`config.mk`:
```
export PLATFORM = asap7
export DESIGN_NAME = counter_up_dn_mod_flat
export DESIGN_NICKNAME = d
export VERILOG_FILES = /design/src/rtl/counter_up_dn_mod_if.sv /design/src/rtl/counter_up_dn_mod.sv /design/src/flat_wrapper.sv
export SDC_FILE = /design/constraint.sdc
export NUM_CORES = 1
export LEC_CHECK = 0
export ABC_AREA = 0
export BUFFER_PORTS_ARGS = -buffer_cell BUFx2_ASAP7_75t_R
export CAP_MARGIN = 20
export CORE_ASPECT_RATIO = 0.9
export CORE_MARGIN = 1
export CORE_UTILIZATION = 45
export CORNER = BC
export DETAILED_ROUTE_END_ITERATION = 12
export PLACE_DENSITY = 0.68
export RECOVER_POWER = 25
export SLEW_MARGIN = 20
export SYNTH_ARGS = -nofsm -noshare
export SYNTH_HDL_FRONTEND = slang
export SYNTH_SLANG_ARGS = --single-unit
```
`constraint.sdc`:
```
# times in ps, capacitances in fF
create_clock -name clk -period 240 [get_ports clk]
set_input_delay 12 -clock clk [delete_from_list [all_inputs] [get_ports clk]]
set_output_delay 12 -clock clk [all_outputs]
set_load 10 [all_outputs]
```
`src/rtl/counter_up_dn_mod_if.sv`:
```
// Control and status bundle for counter_up_dn_mod. The master drives
// count controls; the slave (the counter) returns q, dir and tc.
interface counter_up_dn_mod_if #(
  parameter int WIDTH = 4
);
  logic             en;
  logic             u_d;
  logic [1:0]       mode;
  logic [WIDTH-1:0] lim;
  logic             ld;
  logic [WIDTH-1:0] d;
  logic [WIDTH-1:0] q;
  logic             dir;
  logic             tc;

  modport master (
    output en, u_d, mode, lim, ld, d,
    input  q, dir, tc
  );

  modport slave (
    input  en, u_d, mode, lim, ld, d,
    output q, dir, tc
  );
endinterface

```
`src/rtl/counter_up_dn_mod.sv`:
```
// Up/down counter over 0..lim with wrap, saturate, bounce and hold modes,
// synchronous load and a registered terminal-count pulse for cascading.
module counter_up_dn_mod #(
  parameter int WIDTH = 4
) (
  input  logic                 clk,
  input  logic                 r,
  counter_up_dn_mod_if.slave   bus
);

  typedef enum logic [1:0] {
    MODE_WRAP   = 2'b00,
    MODE_SAT    = 2'b01,
    MODE_BOUNCE = 2'b10,
    MODE_HOLD   = 2'b11
  } mode_t;

  localparam logic [WIDTH-1:0] ONE = WIDTH'(1);

  mode_t            mode_sel;
  logic [WIDTH-1:0] q_r, q_nxt;
  logic             dir_r, dir_nxt;
  logic             tc_r, tc_nxt;
  logic             step_up;
  logic             out_of_range;
  logic             boundary;

  assign mode_sel = mode_t'(bus.mode);

  // Bounce keeps its own direction; every other mode follows u_d directly.
  assign step_up      = (mode_sel == MODE_BOUNCE) ? dir_r : bus.u_d;
  assign out_of_range = (q_r > bus.lim);
  assign boundary     = !out_of_range &&
                        (step_up ? (q_r == bus.lim) : (q_r == '0));

  // NOTE: every always_comb output gets a default first so no path can
  // leave it unassigned and infer a latch.
  always_comb begin
    q_nxt   = q_r;
    dir_nxt = (mode_sel == MODE_BOUNCE) ? dir_r : bus.u_d;
    tc_nxt  = 1'b0;

    if (bus.ld) begin
      q_nxt   = (bus.d > bus.lim) ? bus.lim : bus.d;
      dir_nxt = bus.u_d;
    end else if (bus.en && (mode_sel != MODE_HOLD)) begin
      if (out_of_range) begin
        // lim was lowered beneath q: snap to the new ceiling, no pulse.
        q_nxt = bus.lim;
      end else if (!boundary) begin
        q_nxt = step_up ? (q_r + ONE) : (q_r - ONE);
      end else begin
        tc_nxt = 1'b1;
        case (mode_sel)
          MODE_WRAP: q_nxt = step_up ? '0 : bus.lim;
          MODE_SAT:  q_nxt = q_r;
          MODE_BOUNCE: begin
            dir_nxt = !dir_r;
            // With lim==0 there is nowhere to reflect to, so q stays 0.
            if (bus.lim == '0) begin
              q_nxt = '0;
            end else begin
              q_nxt = step_up ? (bus.lim - ONE) : ONE;
            end
          end
          default:   q_nxt = q_r;
        endcase
      end
    end
  end

  // NOTE: sequential state uses non-blocking assignments so all registers
  // update together from values sampled before the edge.
  always_ff @(posedge clk) begin
    if (!r) begin
      q_r   <= '0;
      dir_r <= 1'b1;
      tc_r  <= 1'b0;
    end else begin
      q_r   <= q_nxt;
      dir_r <= dir_nxt;
      tc_r  <= tc_nxt;
    end
  end

  assign bus.q   = q_r;
  assign bus.dir = dir_r;
  assign bus.tc  = tc_r;

endmodule

```
`src/flat_wrapper.sv`:
```
// flat-port wrapper written by rule: the top's interface ports become plain ports
module counter_up_dn_mod_flat 
#(
  parameter int WIDTH = 4
)
  (clk, r, bus_en, bus_u_d, bus_mode, bus_lim, bus_ld, bus_d, bus_q, bus_dir, bus_tc);
  counter_up_dn_mod_if #(.WIDTH(WIDTH)) bus_i ();
  input  logic clk;
  input  logic r;
  input wire logic [$bits(bus_i.en)-1:0] bus_en;
  input wire logic [$bits(bus_i.u_d)-1:0] bus_u_d;
  input wire logic [$bits(bus_i.mode)-1:0] bus_mode;
  input wire logic [$bits(bus_i.lim)-1:0] bus_lim;
  input wire logic [$bits(bus_i.ld)-1:0] bus_ld;
  input wire logic [$bits(bus_i.d)-1:0] bus_d;
  output wire logic [$bits(bus_i.q)-1:0] bus_q;
  output wire logic [$bits(bus_i.dir)-1:0] bus_dir;
  output wire logic [$bits(bus_i.tc)-1:0] bus_tc;
  assign bus_i.en = bus_en;
  assign bus_i.u_d = bus_u_d;
  assign bus_i.mode = bus_mode;
  assign bus_i.lim = bus_lim;
  assign bus_i.ld = bus_ld;
  assign bus_i.d = bus_d;
  assign bus_q = bus_i.q;
  assign bus_dir = bus_i.dir;
  assign bus_tc = bus_i.tc;
  counter_up_dn_mod #(.WIDTH(WIDTH)) u_core (.clk(clk), .r(r), .bus(bus_i));
endmodule
```
== After elaboration in Yosys (flattened, before gate mapping) ==
Cells that the tools add are included.
Operators by class
  add/subtract/negate cells: 3
  order comparisons: 2
  equality and inequality tests: 4
  muxes and demuxes: 18
  bitwise operators: 2
  reductions and logical operators: 10
Operators by type and width (number)
  4-bit two-way mux: 9
  4-bit > comparator: 2
  4-bit zero test: 2
  1-bit two-way mux: 8
  4-bit one-hot mux with 2 select lines: 1
  4-bit by 1-bit subtractor with 4-bit output, second input constant: 2
  5-bit by 4-bit != test with 1-bit output, second input constant: 1
  4-bit by 1-bit adder with 4-bit output, second input constant: 1
  4-bit == test: 1
  4-bit OR reduction: 1
  2-bit == test, second input constant: 1
  1-bit logical AND: 2
  1-bit zero test: 2
  2-bit zero test: 1
  2-bit != test, second input constant: 1
  1-bit NOT: 2
  2-bit AND reduction: 1
  2-bit nonzero test: 1
Word-level totals
  register bits: 6
  input port bits: 15

== Depth between registers and ports, before layout ==
Gate-level depths: netlist of the first run.
  depth after elaboration: 9
  depth in mapped cells: 10
  gate-level depth less buffers: 9

== Worst setup path after synthesis of the first run ==
No wires, ideal clock.
  path type: reg-to-reg
  start point: register u_core.dir_r, in the netlist u_core.bus.dir
  end point: register u_core.q_r[2], in the netlist u_core.bus.q[2]
  library setup time: 15.2 ps
  data arrival time: 211.0 ps
  path slack: 13.8 ps
  cell stages (with the launch flop): 10
  period minus slack after synthesis: 226.2 ps
  cells stage by stage: DFFHQNx1 -> OR3x1 -> BUFx2 -> AND2x2 -> FAx1 -> XNOR2x2 -> AOI21x1 -> AO221x1 -> OA21x2 -> OA211x2
Between the ends
  cells in the longest elaborated chain, start to end: 8
  elaborated cells between the ends (all ways): 14
  those cells by class: eq/ne (1); mux (11); reduce/logical (2)
RTL lines
  start, declared: line counter_up_dn_mod.sv:22  | logic dir_r, dir_nxt;
  start signal, assigned: line counter_up_dn_mod.sv:81  | dir_r <= dir_nxt;
  1-bit two-way mux *: line counter_up_dn_mod.sv:31  | assign step_up = (mode_sel == MODE_BOUNCE) ? dir_r : bus.u_d;
  4-bit two-way mux: line counter_up_dn_mod.sv:63  | q_nxt = step_up ? (bus.lim - ONE) : ONE;
  4-bit two-way mux: line counter_up_dn_mod.sv:60  | if (bus.lim == '0) begin
  4-bit one-hot mux with 2 select lines: line counter_up_dn_mod.sv:54  | case (mode_sel)
  4-bit two-way mux: line counter_up_dn_mod.sv:50  | end else if (!boundary) begin
  4-bit two-way mux: line counter_up_dn_mod.sv:47  | if (out_of_range) begin
  4-bit two-way mux: line counter_up_dn_mod.sv:46  | end else if (bus.en && (mode_sel != MODE_HOLD)) begin
  4-bit two-way mux: line counter_up_dn_mod.sv:43  | if (bus.ld) begin
  end signal, assigned: line counter_up_dn_mod.sv:80  | q_r <= q_nxt;
  end, declared: line counter_up_dn_mod.sv:21  | logic [WIDTH-1:0] q_r, q_nxt;
Every way passes the cells marked *; elsewhere a longest branch is shown, timed or not. The select of a mux whose other input is x is not followed.
A chain may end at the register's enable or synchronous reset.

== Worst setup path after layout of the first run ==
  start point: register u_core.q_r[0], in the netlist u_core.bus.q[0]
  end point: register u_core.q_r[2], in the netlist u_core.bus.q[2]
Between the ends
  cells in the longest elaborated chain, start to end: 7
  elaborated cells between the ends (all ways): 15
  those cells by class: add/sub (2); order compare (1); eq/ne (2); mux (6); reduce/logical (4)
RTL lines
  4-bit > comparator, or another cell as far along: line counter_up_dn_mod.sv:32  | assign out_of_range = (q_r > bus.lim);
  1-bit zero test / 1-bit two-way mux (equally long branches): line counter_up_dn_mod.sv:33, counter_up_dn_mod.sv:34
  1-bit logical AND: line counter_up_dn_mod.sv:33  | assign boundary = !out_of_range &&
  4-bit two-way mux: line counter_up_dn_mod.sv:50
  4-bit two-way mux: line counter_up_dn_mod.sv:47
  4-bit two-way mux: line counter_up_dn_mod.sv:46
  4-bit two-way mux: line counter_up_dn_mod.sv:43
Parallel ways exist; a longest one is shown, timed or not. The select of a mux whose other input is x is not followed.

==> results of run 1 <==
-- stage by stage --
step	utilization (%)	instances	hold slack (ps)	total power, uW
finish	54.8	183	1.51	232
global route	54.8	183	1.17	240
CTS	54.8	183	1.49	232
detailed placement	54.1	180	29.8	202
global placement	54.1	180	29.8	201
floorplan	-	125	12.1	182
-- placed cells by master, fill, tap and decap left out --
cell type,netlist,final
OR3x1,8,8
OA21x2,12,12
BUFx3,1,3
AO221x1,3,3
BUFx2,2,24
AOI211x1,1,1
DFFHQNx1,6,6
NAND2x1,5,5
NOR2x1,2,2
OA211x2,2,2
INVx1,18,18
MAJx2,2,2
AND4x1,2,2
OR4x1,2,2
OR2x2,3,3
AO22x1,1,1
OA31x2,6,6
XNOR2x2,3,3
FAx1,1,1
AO32x1,3,3
AND2x2,5,5
AO222x2,2,2
AO21x1,11,11
AND3x1,8,8
OAI21x1,2,2
AOI21x1,6,6
XNOR2x1,4,4
-- cells by family after synthesis --
kind of cell	synth area share, %
xor+xnor	8.33
fa+ha+maj	3.29
simple gates	22.0
compound gates	43.1
buf+inv	10.9
flops	12.3
-- area by class of cell --
cell class                 instances  area (um2)  area share [%]
multi-input combinational         94        10.9            65.8
timing repair buffer              24        1.79            10.8
sequential                         6        1.75            10.6
tap                               38        1.11            6.70
inverter                          18       0.787            4.76
clock buffer                       3       0.219            1.32
-- power groups by stage --
stage          Combinational, uW  Clock [uW]  Sequential [uW]
2_1_floorplan                133           0             49.2
3_3_place_gp                 148           0             53.2
3_5_place_dp                 149           0             53.3
4_1_cts                      149        30.0             52.4
5_1_grt                      155        32.2             52.7
6_report                     149        29.9             52.3
-- registers in the layout, summed over array words and instances (netlist names) --
register        cells
u_core.bus.tc       1
u_core.bus.dir      1
u_core.bus.q        4
-- worst max path at each step --
| stage | slack (ps) | to | startpoint | cells after the start |
|---|---|---|---|---|
| finish | 23 | u_core.bus.q[2] | u_core.bus.q[0] | 6 |
| global route | 19 | u_core.bus.q[2] | u_core.bus.q[0] | 6 |
| floorplan | 14 | u_core.bus.q[2] | u_core.bus.dir | 9 |
| CTS | 26 | u_core.bus.q[2] | u_core.bus.q[0] | 6 |
| global placement | 24 | u_core.bus.q[2] | u_core.bus.q[0] | 6 |
| detailed placement | 21 | u_core.bus.q[2] | u_core.bus.q[0] | 6 |
-- worst max-delay path, stage by stage, from the launching register on --
cell	delay (ps)
DFFHQNx1	54
XNOR2x1	22
OR4x1	35
AOI21x1	24
OA31x2	38
AO21x1	15
OA211x2	18
-- layer usage --
metal  up-vias  GRT usage (%)  wire length (um)
M7           -              0                 0
M6           0              0                 0
M1         484              -                 -
M2         647           16.2               119
M4          13           1.41                30
M3          79           13.3               138
M5           0           1.95                10
==> summary.md, run 1 <==
| Metric | Value |
|---|---|
| IO buf count | 20 |
| Hold path depth | 2 |
| FFs w/ async S/R, synth | 0% |
| Pin count of the biggest net entering global routing | 12 |
| Syn-to-layout area delta | 16.7% |
| Most frequent cell after synthesis | INVx1 |
| Placed cell areas | around 16 um2 |
| Yosys warns | 1 |
| Post-CTS sizing | 0 |
| Hold_sp | r |
| CP arrival | approximately 240 ps |
| Routed Antenna Nets | 0 |
| Critical path class | flip-flop to flip-flop |
| CP Max Fanout | 7 |
| Syn Area/Cell | 0.113 um2 |
| Synth area leaders | DFFHQNx1, OA31x2, OA21x2 |
| PwrDens | 14000 nW/um2 |
| Syn Inst Count | between 100 and 150 |
| FF-to-FF setup slack | ~23 ps |
| Final Cell Area | around 17 um2 |
| Synth top cells by count | INVx1, OA21x2, AO21x1 |
| RSZ-0062 raised after global routing | false |
| P_int | between 100 and 150 uW |
| Hold Path Class | input pin to flip-flop |
| Worst Setup End Kind | flip-flop |
| Die X | between 7 and 8 um |
| Worst Skew | between 1 and 1.5 ps |
| P_sw | between 90 and 100 uW |
| Pre-CTS setup slack | 20.8 ps |
| Clock-pin slew on the worst setup and hold paths | 9 ps |
| CP required | approximately 260 ps |
| Share of cells above drive strength 1 | between 40% and 50% |
| Post-Syn Area | about 14 um2 |
| Fmax | roughly 4600 MHz |
| Vert. Die Dim | roughly 7.3 um |
| First-pass GRT wire length | 498 um |
| Share of the synthesized area in the top cell type | between 10% and 20% |
| Post-Route WL | between 200 and 300 um |
| CTS Hold Bufs | 0 |
| Switching Fraction | between 40 and 50% |
| # setup viols final | 0 |
| Seq/Total Area, Yosys | between 10% and 20% |
| Drt wl/cell | between 1.5 and 2 um |
| Detailed Place HPWL | around 250 um |
| Total GRT Usage | between 6 and 7% |
| Clk buf depth | 2 |
| Cell depth of the worst flop-to-flop path | 6 |
| Gpl congestion | roughly 0.48 |
| VDD IR max | 0.00665 V |
| Final #Nets | ~160 |
| Status | finished clean |
| Worst slew pin tran | ~49 ps |
| Startpoint types | flip-flop |
| TNS Setup | 0 ps |
| Clock root buffer | BUFx2 |
| Drt via density | 6.68 |
| Final Slew Violations | 0 |
| PnR worst setup slack | 23.4 ps |
| Drt first pass iters | 2 |
| TritonCTS buffer count | 3 |
| Row count | 19 |
| Reg2reg end | u_core.bus.q[2] |
| Combinational cell fraction of total power | between 60% and 70% |
| Main synth FF type | DFFHQNx1 |
| Total congestion overflow | 0 |
| Minimum clock period after layout | approximately 220 ps |
| Clock Sinks | 6 |
| Initial DRC count | 30 |
| Synth cell types | 29 |
| Leakage | around 0.01 uW |
| Max H-tree Level | 1 |
| Register bit total from synthesis | 6 |
| Setup Fix Bufs, Post-CTS | 0 |
| Fillers | 180 |
| CTS tree | built |
| Max Cap Violations | 0 |
| Starting Density | 46.9% |
| Slew headroom | 84.6% |
| Worst skew pair latency | ~26 ps |
| Synth Net Count | between 100 and 150 |
| WHS Endpoint | u_core.bus.tc |
| Die ar. | 58.0 um2 |
| # diodes | 0 |
| Core area | 30.2 um2 |
| Vias in the first global route | approximately 1200 |
| Fin crit share | around nine tenths |
| Detailed-route via count | approximately 1200 |
| Flop pwr share | between 20 and 25% |
| DRC | 0 |
| Io pins | 21 |
| FF-to-FF Start | u_core.bus.q[0] |
| Cell taking the most area after synthesis | DFFHQNx1 |
| Clock power frac | between 10% and 20% |
| Final Hold Fails | 0 |
Power figures use the tool's default switching activity.
==> run 2: changes to the inputs <==
ABC_AREA = 1   (was 0)
PLACE_DENSITY = 0.67   (was 0.68)
clock period = 220 ps   (was 240 ps; I/O delays follow)
==> run 2 against run 1 <==
  * Combinational power rose by 53%
  * Critical endpoint is now u_core.bus.q[3]
  * Largest cell class unchanged
  * Register-to-register slack got worse by 9.9 ps
  * First-iteration DRC count fell by 37%
  * Cell area rose by 35%
  * Synthesized area rose by 37%
==> summary.md, run 2 <==
| Metric | Value |
|---|---|
| Slowest cell on crit path | DFFHQNx1 |
| Io pins | 21 |
| Crit-path max cell delay | about 34 ps |
| Critical path cell sequence | BUFx2 > NAND2x1 > NAND2x1 > NOR2x1 > NAND2x1 > OAI21x1 > BUFx6f > AOI21x1 > AOI21x1 > NOR2x2 > NOR2x2 |
| # setup viols final | 0 |
| Flop pwr share | between 10% and 20% |
| VDD IR max | between 0.002 and 0.003 V |
| CP delay by family, top | simple AND/OR/NAND/NOR gates |
| Startpoint types | flip-flop |
| Commonest non-fill, non-tap cell in the layout | NAND2x1 |
| Starting Density | a little under half |
| PwrDens | between 10000 and 15000 nW/um2 |
| Clk buf depth | 2 |
| Share of the synthesized area in the top cell type | around 16% |
| TNS Setup | 0 ps |
| P_int | 152 uW |
| Yosys warns | 1 |
| Post-CTS sizing | 0 |
| Final #Nets | roughly 220 |
| FFs w/ async S/R, synth | 0% |
| Clock power frac | 10.9% |
| Max H-tree Level | 1 |
| Routed wl M4 | 30 um |
| Syn-to-layout area delta | 15.6% |
| Slew headroom | a little over 70% |
| Max reg flops | 4 |
| Total congestion overflow | 0 |
| CP most frequent cell | NAND2x1 |
| Drt via density | 6.16 |
| # diodes | 0 |
| Synth cell types | 26 |
| First-pass GRT wire length | about 650 um |
| Vert. Die Dim | around 8.2 um |
| Synth top cells by count | NAND2x1, OAI21x1, AOI21x1 |
| Clock-pin slew on the worst setup and hold paths | around 11 ps |
| Switching Fraction | about 52% |
| Combinational cell fraction of total power | between 70% and 80% |
| Detailed-route via count | between 1500 and 2000 |
| Minimum clock period after layout | 206 ps |
| Final design utilization | between 50% and 60% |
| Post-Route WL | ~370 um |
| Main synth FF type | DFFHQNx1 |
| M2 wire length | between 100 and 150 um |
| WP buf/inv | 2 |
| Worst skew pair latency | 27 ps |
| Fmax | roughly 4800 MHz |
| CP Max Fanout | 9 |
| Cell taking the most area after synthesis | OAI21x1 |
| Row count | 22 |
| Clock root buffer | BUFx2 |
| CP arrival | around 220 ps |
| Final Cell Area | between 20 and 25 um2 |
| Synth area leaders | OAI21x1, AOI21x1, NAND2x1 |
| Synth Net Count | between 150 and 200 |
| Initial DRC count | 19 |
| Leakage | approximately 0.013 uW |
| Core area | between 40 and 50 um2 |
| Placed cell areas | about 22 um2 |
| Hold Path Class | input pin to flip-flop |
| Vias in the first global route | approximately 1500 |
| Post-Syn Area | slightly below 20 um2 |
| Worst slew pin tran | slightly above 90 ps |
| Die X | 8.91 um |
| Most frequent cell after synthesis | NAND2x1 |
| IO buf count | 20 |
| Syn Inst Count | approximately 180 |
| Max Cap Violations | 0 |
| Total GRT Usage | roughly 6.8% |
| P_sw | ~170 uW |
| Most frequent cells in the layout | NAND2x1, OAI21x1, BUFx2 |
| TritonCTS buffer count | 3 |
| Worst Setup End Kind | flip-flop |
| Share of cells above drive strength 1 | 31.3% |
| DR WL M3 | around 180 um |
| Worst Skew | approximately 1.7 ps |
| Fin crit share | 93.8% |
| Pin count of the biggest net entering global routing | 12 |
| Gpl congestion | 0.483 |
| Pre-CTS setup slack | ~12 ps |
| Drt first pass iters | 2 |
| Final Hold Fails | 0 |
| Die ar. | 73.2 um2 |
| Clock Sinks | 6 |
| Seq/Total Area, Yosys | under 10% |
| CTS tree | built |
| PnR worst setup slack | about 14 ps |
| Routed Antenna Nets | 0 |
| DRC | 0 |
| Syn Area/Cell | ~0.11 um2 |
| Fillers | between 200 and 250 |
| Drt wl/cell | about 1.5 um |
| CP required | roughly 240 ps |
| Detailed Place HPWL | between 300 and 400 um |
| Critical path class | flip-flop to flip-flop |
| CTS Hold Bufs | 0 |
| Register bit total from synthesis | 6 |
| Status | finished clean |
| Setup Fix Bufs, Post-CTS | 0 |
| RSZ-0062 raised after global routing | false |
| Final Slew Violations | 0 |
## run 2: worst paths after layout
check,startpoint,cells past startpoint,slack [ps],endpoint
worst max-delay path,u_core.bus.q[0],11,14,u_core.bus.q[3]
worst min-delay path,r,2,6,u_core.bus.tc
worst max register to register,u_core.bus.q[0],11,14,u_core.bus.q[3]
worst min register to register,u_core.bus.q[2],3,77,u_core.bus.q[2]
## run 2: final cells by class
class | instances | area (um2) | share of cell area [%]
clock buffer | 3 | 0.219 | 0.978
inverter | 23 | 1.09 | 4.89
multi-input combinational | 139 | 15.6 | 69.9
sequential | 6 | 1.75 | 7.82
tap | 44 | 1.28 | 5.74
timing repair buffer | 30 | 2.38 | 10.6
## run 2: cell families (layout without fill, tap and decap cells)
logic type	Yosys count	in the layout	synth area share, %
AO/OA/AOI/OAI	59	59	34.9
XOR/XNOR	8	8	6.63
adder cells (fa/ha/maj)	1	1	1.06
buffers and inverters	34	56	10.1
flip-flops	6	6	9.04
AND/OR/NAND/NOR	71	71	38.3
## run 2: layer usage
metal  up-vias  share of wire (%)  global-route usage (%)
M6           0                  0                       0
M7           -                  0                       0
M2         806                 39                    15.9
M4          16                8.1                    2.05
M5           0                4.1                    2.01
M3          69                 48                    13.2
M1         619                  -                       -
## run 2: power groups by stage
| stage | registers (uW) | clock network (uW) | logic (uW) |
|---|---|---|---|
| after floorplan | 50.5 | 0 | 200 |
| after global placement | 55.0 | 0 | 228 |
| after detailed placement | 55.3 | 0 | 230 |
| after CTS | 54.2 | 34.7 | 230 |
| after global routing | 54.5 | 36.6 | 238 |
| final | 54.0 | 34.4 | 228 |
## run 2: metrics by stage
stage / hold WS, ps / cells / power (uW)
2_1_floorplan: 24.3 / 179 / 251
3_3_place_gp: 35.0 / 242 / 283
3_5_place_dp: 35.5 / 242 / 285
4_1_cts: 5.69 / 245 / 319
5_1_grt: 6.36 / 245 / 329
6_report: 5.83 / 245 / 317
==> run 3: changes to the inputs <==
CAP_MARGIN = 10   (was 20)
RECOVER_POWER = not set   (was 25)
==> run 3 against run 2 <==
  * Die area did not move
  * Fmax increased by 1.4%
  * Sequential power hardly changed
  * Cell area increased by 0.13%
  * Via count is the same
  * Largest cell class unchanged
==> summary.md, run 3 (synthesized netlist as in run 2, its figures left out) <==
| Metric | Value |
|---|---|
| Io pins | 21 |
| Vert. Die Dim | 8.22 um |
| Switching Fraction | roughly 52% |
| TNS Setup | 0 ps |
| CP Max Fanout | 7 |
| Core area | slightly above 40 um2 |
| Minimum clock period after layout | approximately 200 ps |
| Die ar. | 73.2 um2 |
| P_sw | 165 uW |
| Vias in the first global route | approximately 1500 |
| # diodes | 0 |
| Drt via density | 6.16 |
| Total GRT Usage | between 6 and 7% |
| Pin count of the biggest net entering global routing | 12 |
| Final Cell Area | 22.4 um2 |
| Initial DRC count | 19 |
| VDD IR max | roughly 0.0029 V |
| Status | finished clean |
| Row count | 22 |
| Max H-tree Level | 1 |
| Most frequent cells in the layout | NAND2x1, OAI21x1, BUFx2 |
| Final Slew Violations | 0 |
| Hold Path Class | input pin to flip-flop |
| Starting Density | ~47% |
| IO buf count | 20 |
| Max reg flops | 4 |
| Worst Setup End Kind | flip-flop |
| Die X | 8.91 um |
| Placed insts | about 240 |
| Syn-to-layout area delta | 15.7% |
| Post-CTS sizing | 0 |
| Commonest non-fill, non-tap cell in the layout | NAND2x1 |
| Critical path class | flip-flop to flip-flop |
| Routed Antenna Nets | 0 |
| Fmax | 4910 MHz |
| Post-route insts no fill | roughly 250 |
| Worst slew pin tran | 91.5 ps |
| TritonCTS buffer count | 3 |
| Detailed Place HPWL | 333 um |
| First-pass GRT wire length | 647 um |
| FF-to-FF setup slack | approximately 16 ps |
| Clk buf depth | 2 |
| Placed cell areas | around 22 um2 |
| Clock root buffer | BUFx2 |
| CP arrival | 222 ps |
| Worst Skew | about 1.7 ps |
| Drt wl/cell | ~1.5 um |
| Share of cells above drive strength 1 | a little under a third |
| # setup viols final | 0 |
| Clock-pin slew on the worst setup and hold paths | 11 ps |
| Combinational cell fraction of total power | between 70 and 80% |
| Clock power frac | 10.9% |
| Clock Sinks | 6 |
| Startpoint types | flip-flop |
| P_int | 152 uW |
| CTS Hold Bufs | 0 |
| Leakage | roughly 0.013 uW |
| Post-Route WL | 370 um |
| Fin crit share | slightly above 90% |
| CP required | approximately 240 ps |
| Setup Fix Bufs, Post-CTS | 0 |
| CTS tree | built |
| Gpl congestion | approximately 0.48 |
| Final #Nets | about 220 |
| Drt first pass iters | 2 |
| Detailed-route via count | 1510 |
| RSZ-0062 raised after global routing | false |
| DRC | 0 |
| Final Hold Fails | 0 |
| Slew headroom | between 70% and 80% |
| Flop pwr share | approximately 17% |
| Worst skew pair latency | 27 ps |
| Max Cap Violations | 0 |
| PwrDens | about 14000 nW/um2 |
| Total congestion overflow | 0 |
## run 3: cell count changes in the layout (fill, tap and decap cells not counted)
| cell | previous run | this run |
|---|---|---|
| INVx2 | 4 | 5 |
| BUFx3 | 8 | 9 |
| BUFx2 | 24 | 23 |
| INVx1 | 18 | 17 |
## run 3: path summary, 6_finish.rpt
check                                      from               to  depth (start not counted)
worst max-delay path            u_core.bus.q[1]  u_core.bus.q[2]                          9
worst min-delay path                          r    u_core.bus.tc                          2
worst max register to register  u_core.bus.q[1]  u_core.bus.q[2]                          9
worst min register to register  u_core.bus.q[0]  u_core.bus.q[0]                          5
## run 3: final cells by class
type,instances,area (um2)
tap,44,1.28
clock buffer,3,0.219
sequential,6,1.75
inverter,23,1.11
fill,247,18.3
timing repair buffer,30,2.39
multi-input combinational,139,15.6
## run 3: power by group through the flow
stage	sequential (uW)	combinational [uW]	clock [uW]
floorplan	50.5	200	0
global placement	55.0	228	0
detailed placement	55.3	230	0
CTS	54.2	230	34.7
global route	54.6	238	36.6
finish	54.2	229	34.4
## run 3: metal layers
metal  wire (um)  global-route usage [%]
M2           146                    15.9
M3           177                    13.2
M4            30                    2.05
M5            15                    2.01
M6             0                       0
M7             0                       0
## run 3: critical path: stages, from the launching register on
cell and delay (ps):
DFFHQNx1 57, BUFx3 22, AOI22x1 8, NAND2x1 12, NOR2x1 13, AOI21x1 25
NOR2x1 13, OAI21x1 20, OAI21x1 14, NOR2x2 8
## run 3: stage by stage
| step | setup slack [ps] | hold slack (ps) | utilization, % | total power, uW |
|---|---|---|---|---|
| after global placement | 14.6 | 35.0 | 54.4 | 283 |
| final | 16.4 | 5.79 | 55.0 | 317 |
| after floorplan | 0.588 | 24.3 | - | 251 |
| after global routing | 10.1 | 6.36 | 55.0 | 330 |
| after CTS | 16.8 | 5.69 | 55.0 | 319 |
| after detailed placement | 12.4 | 35.5 | 54.4 | 285 |
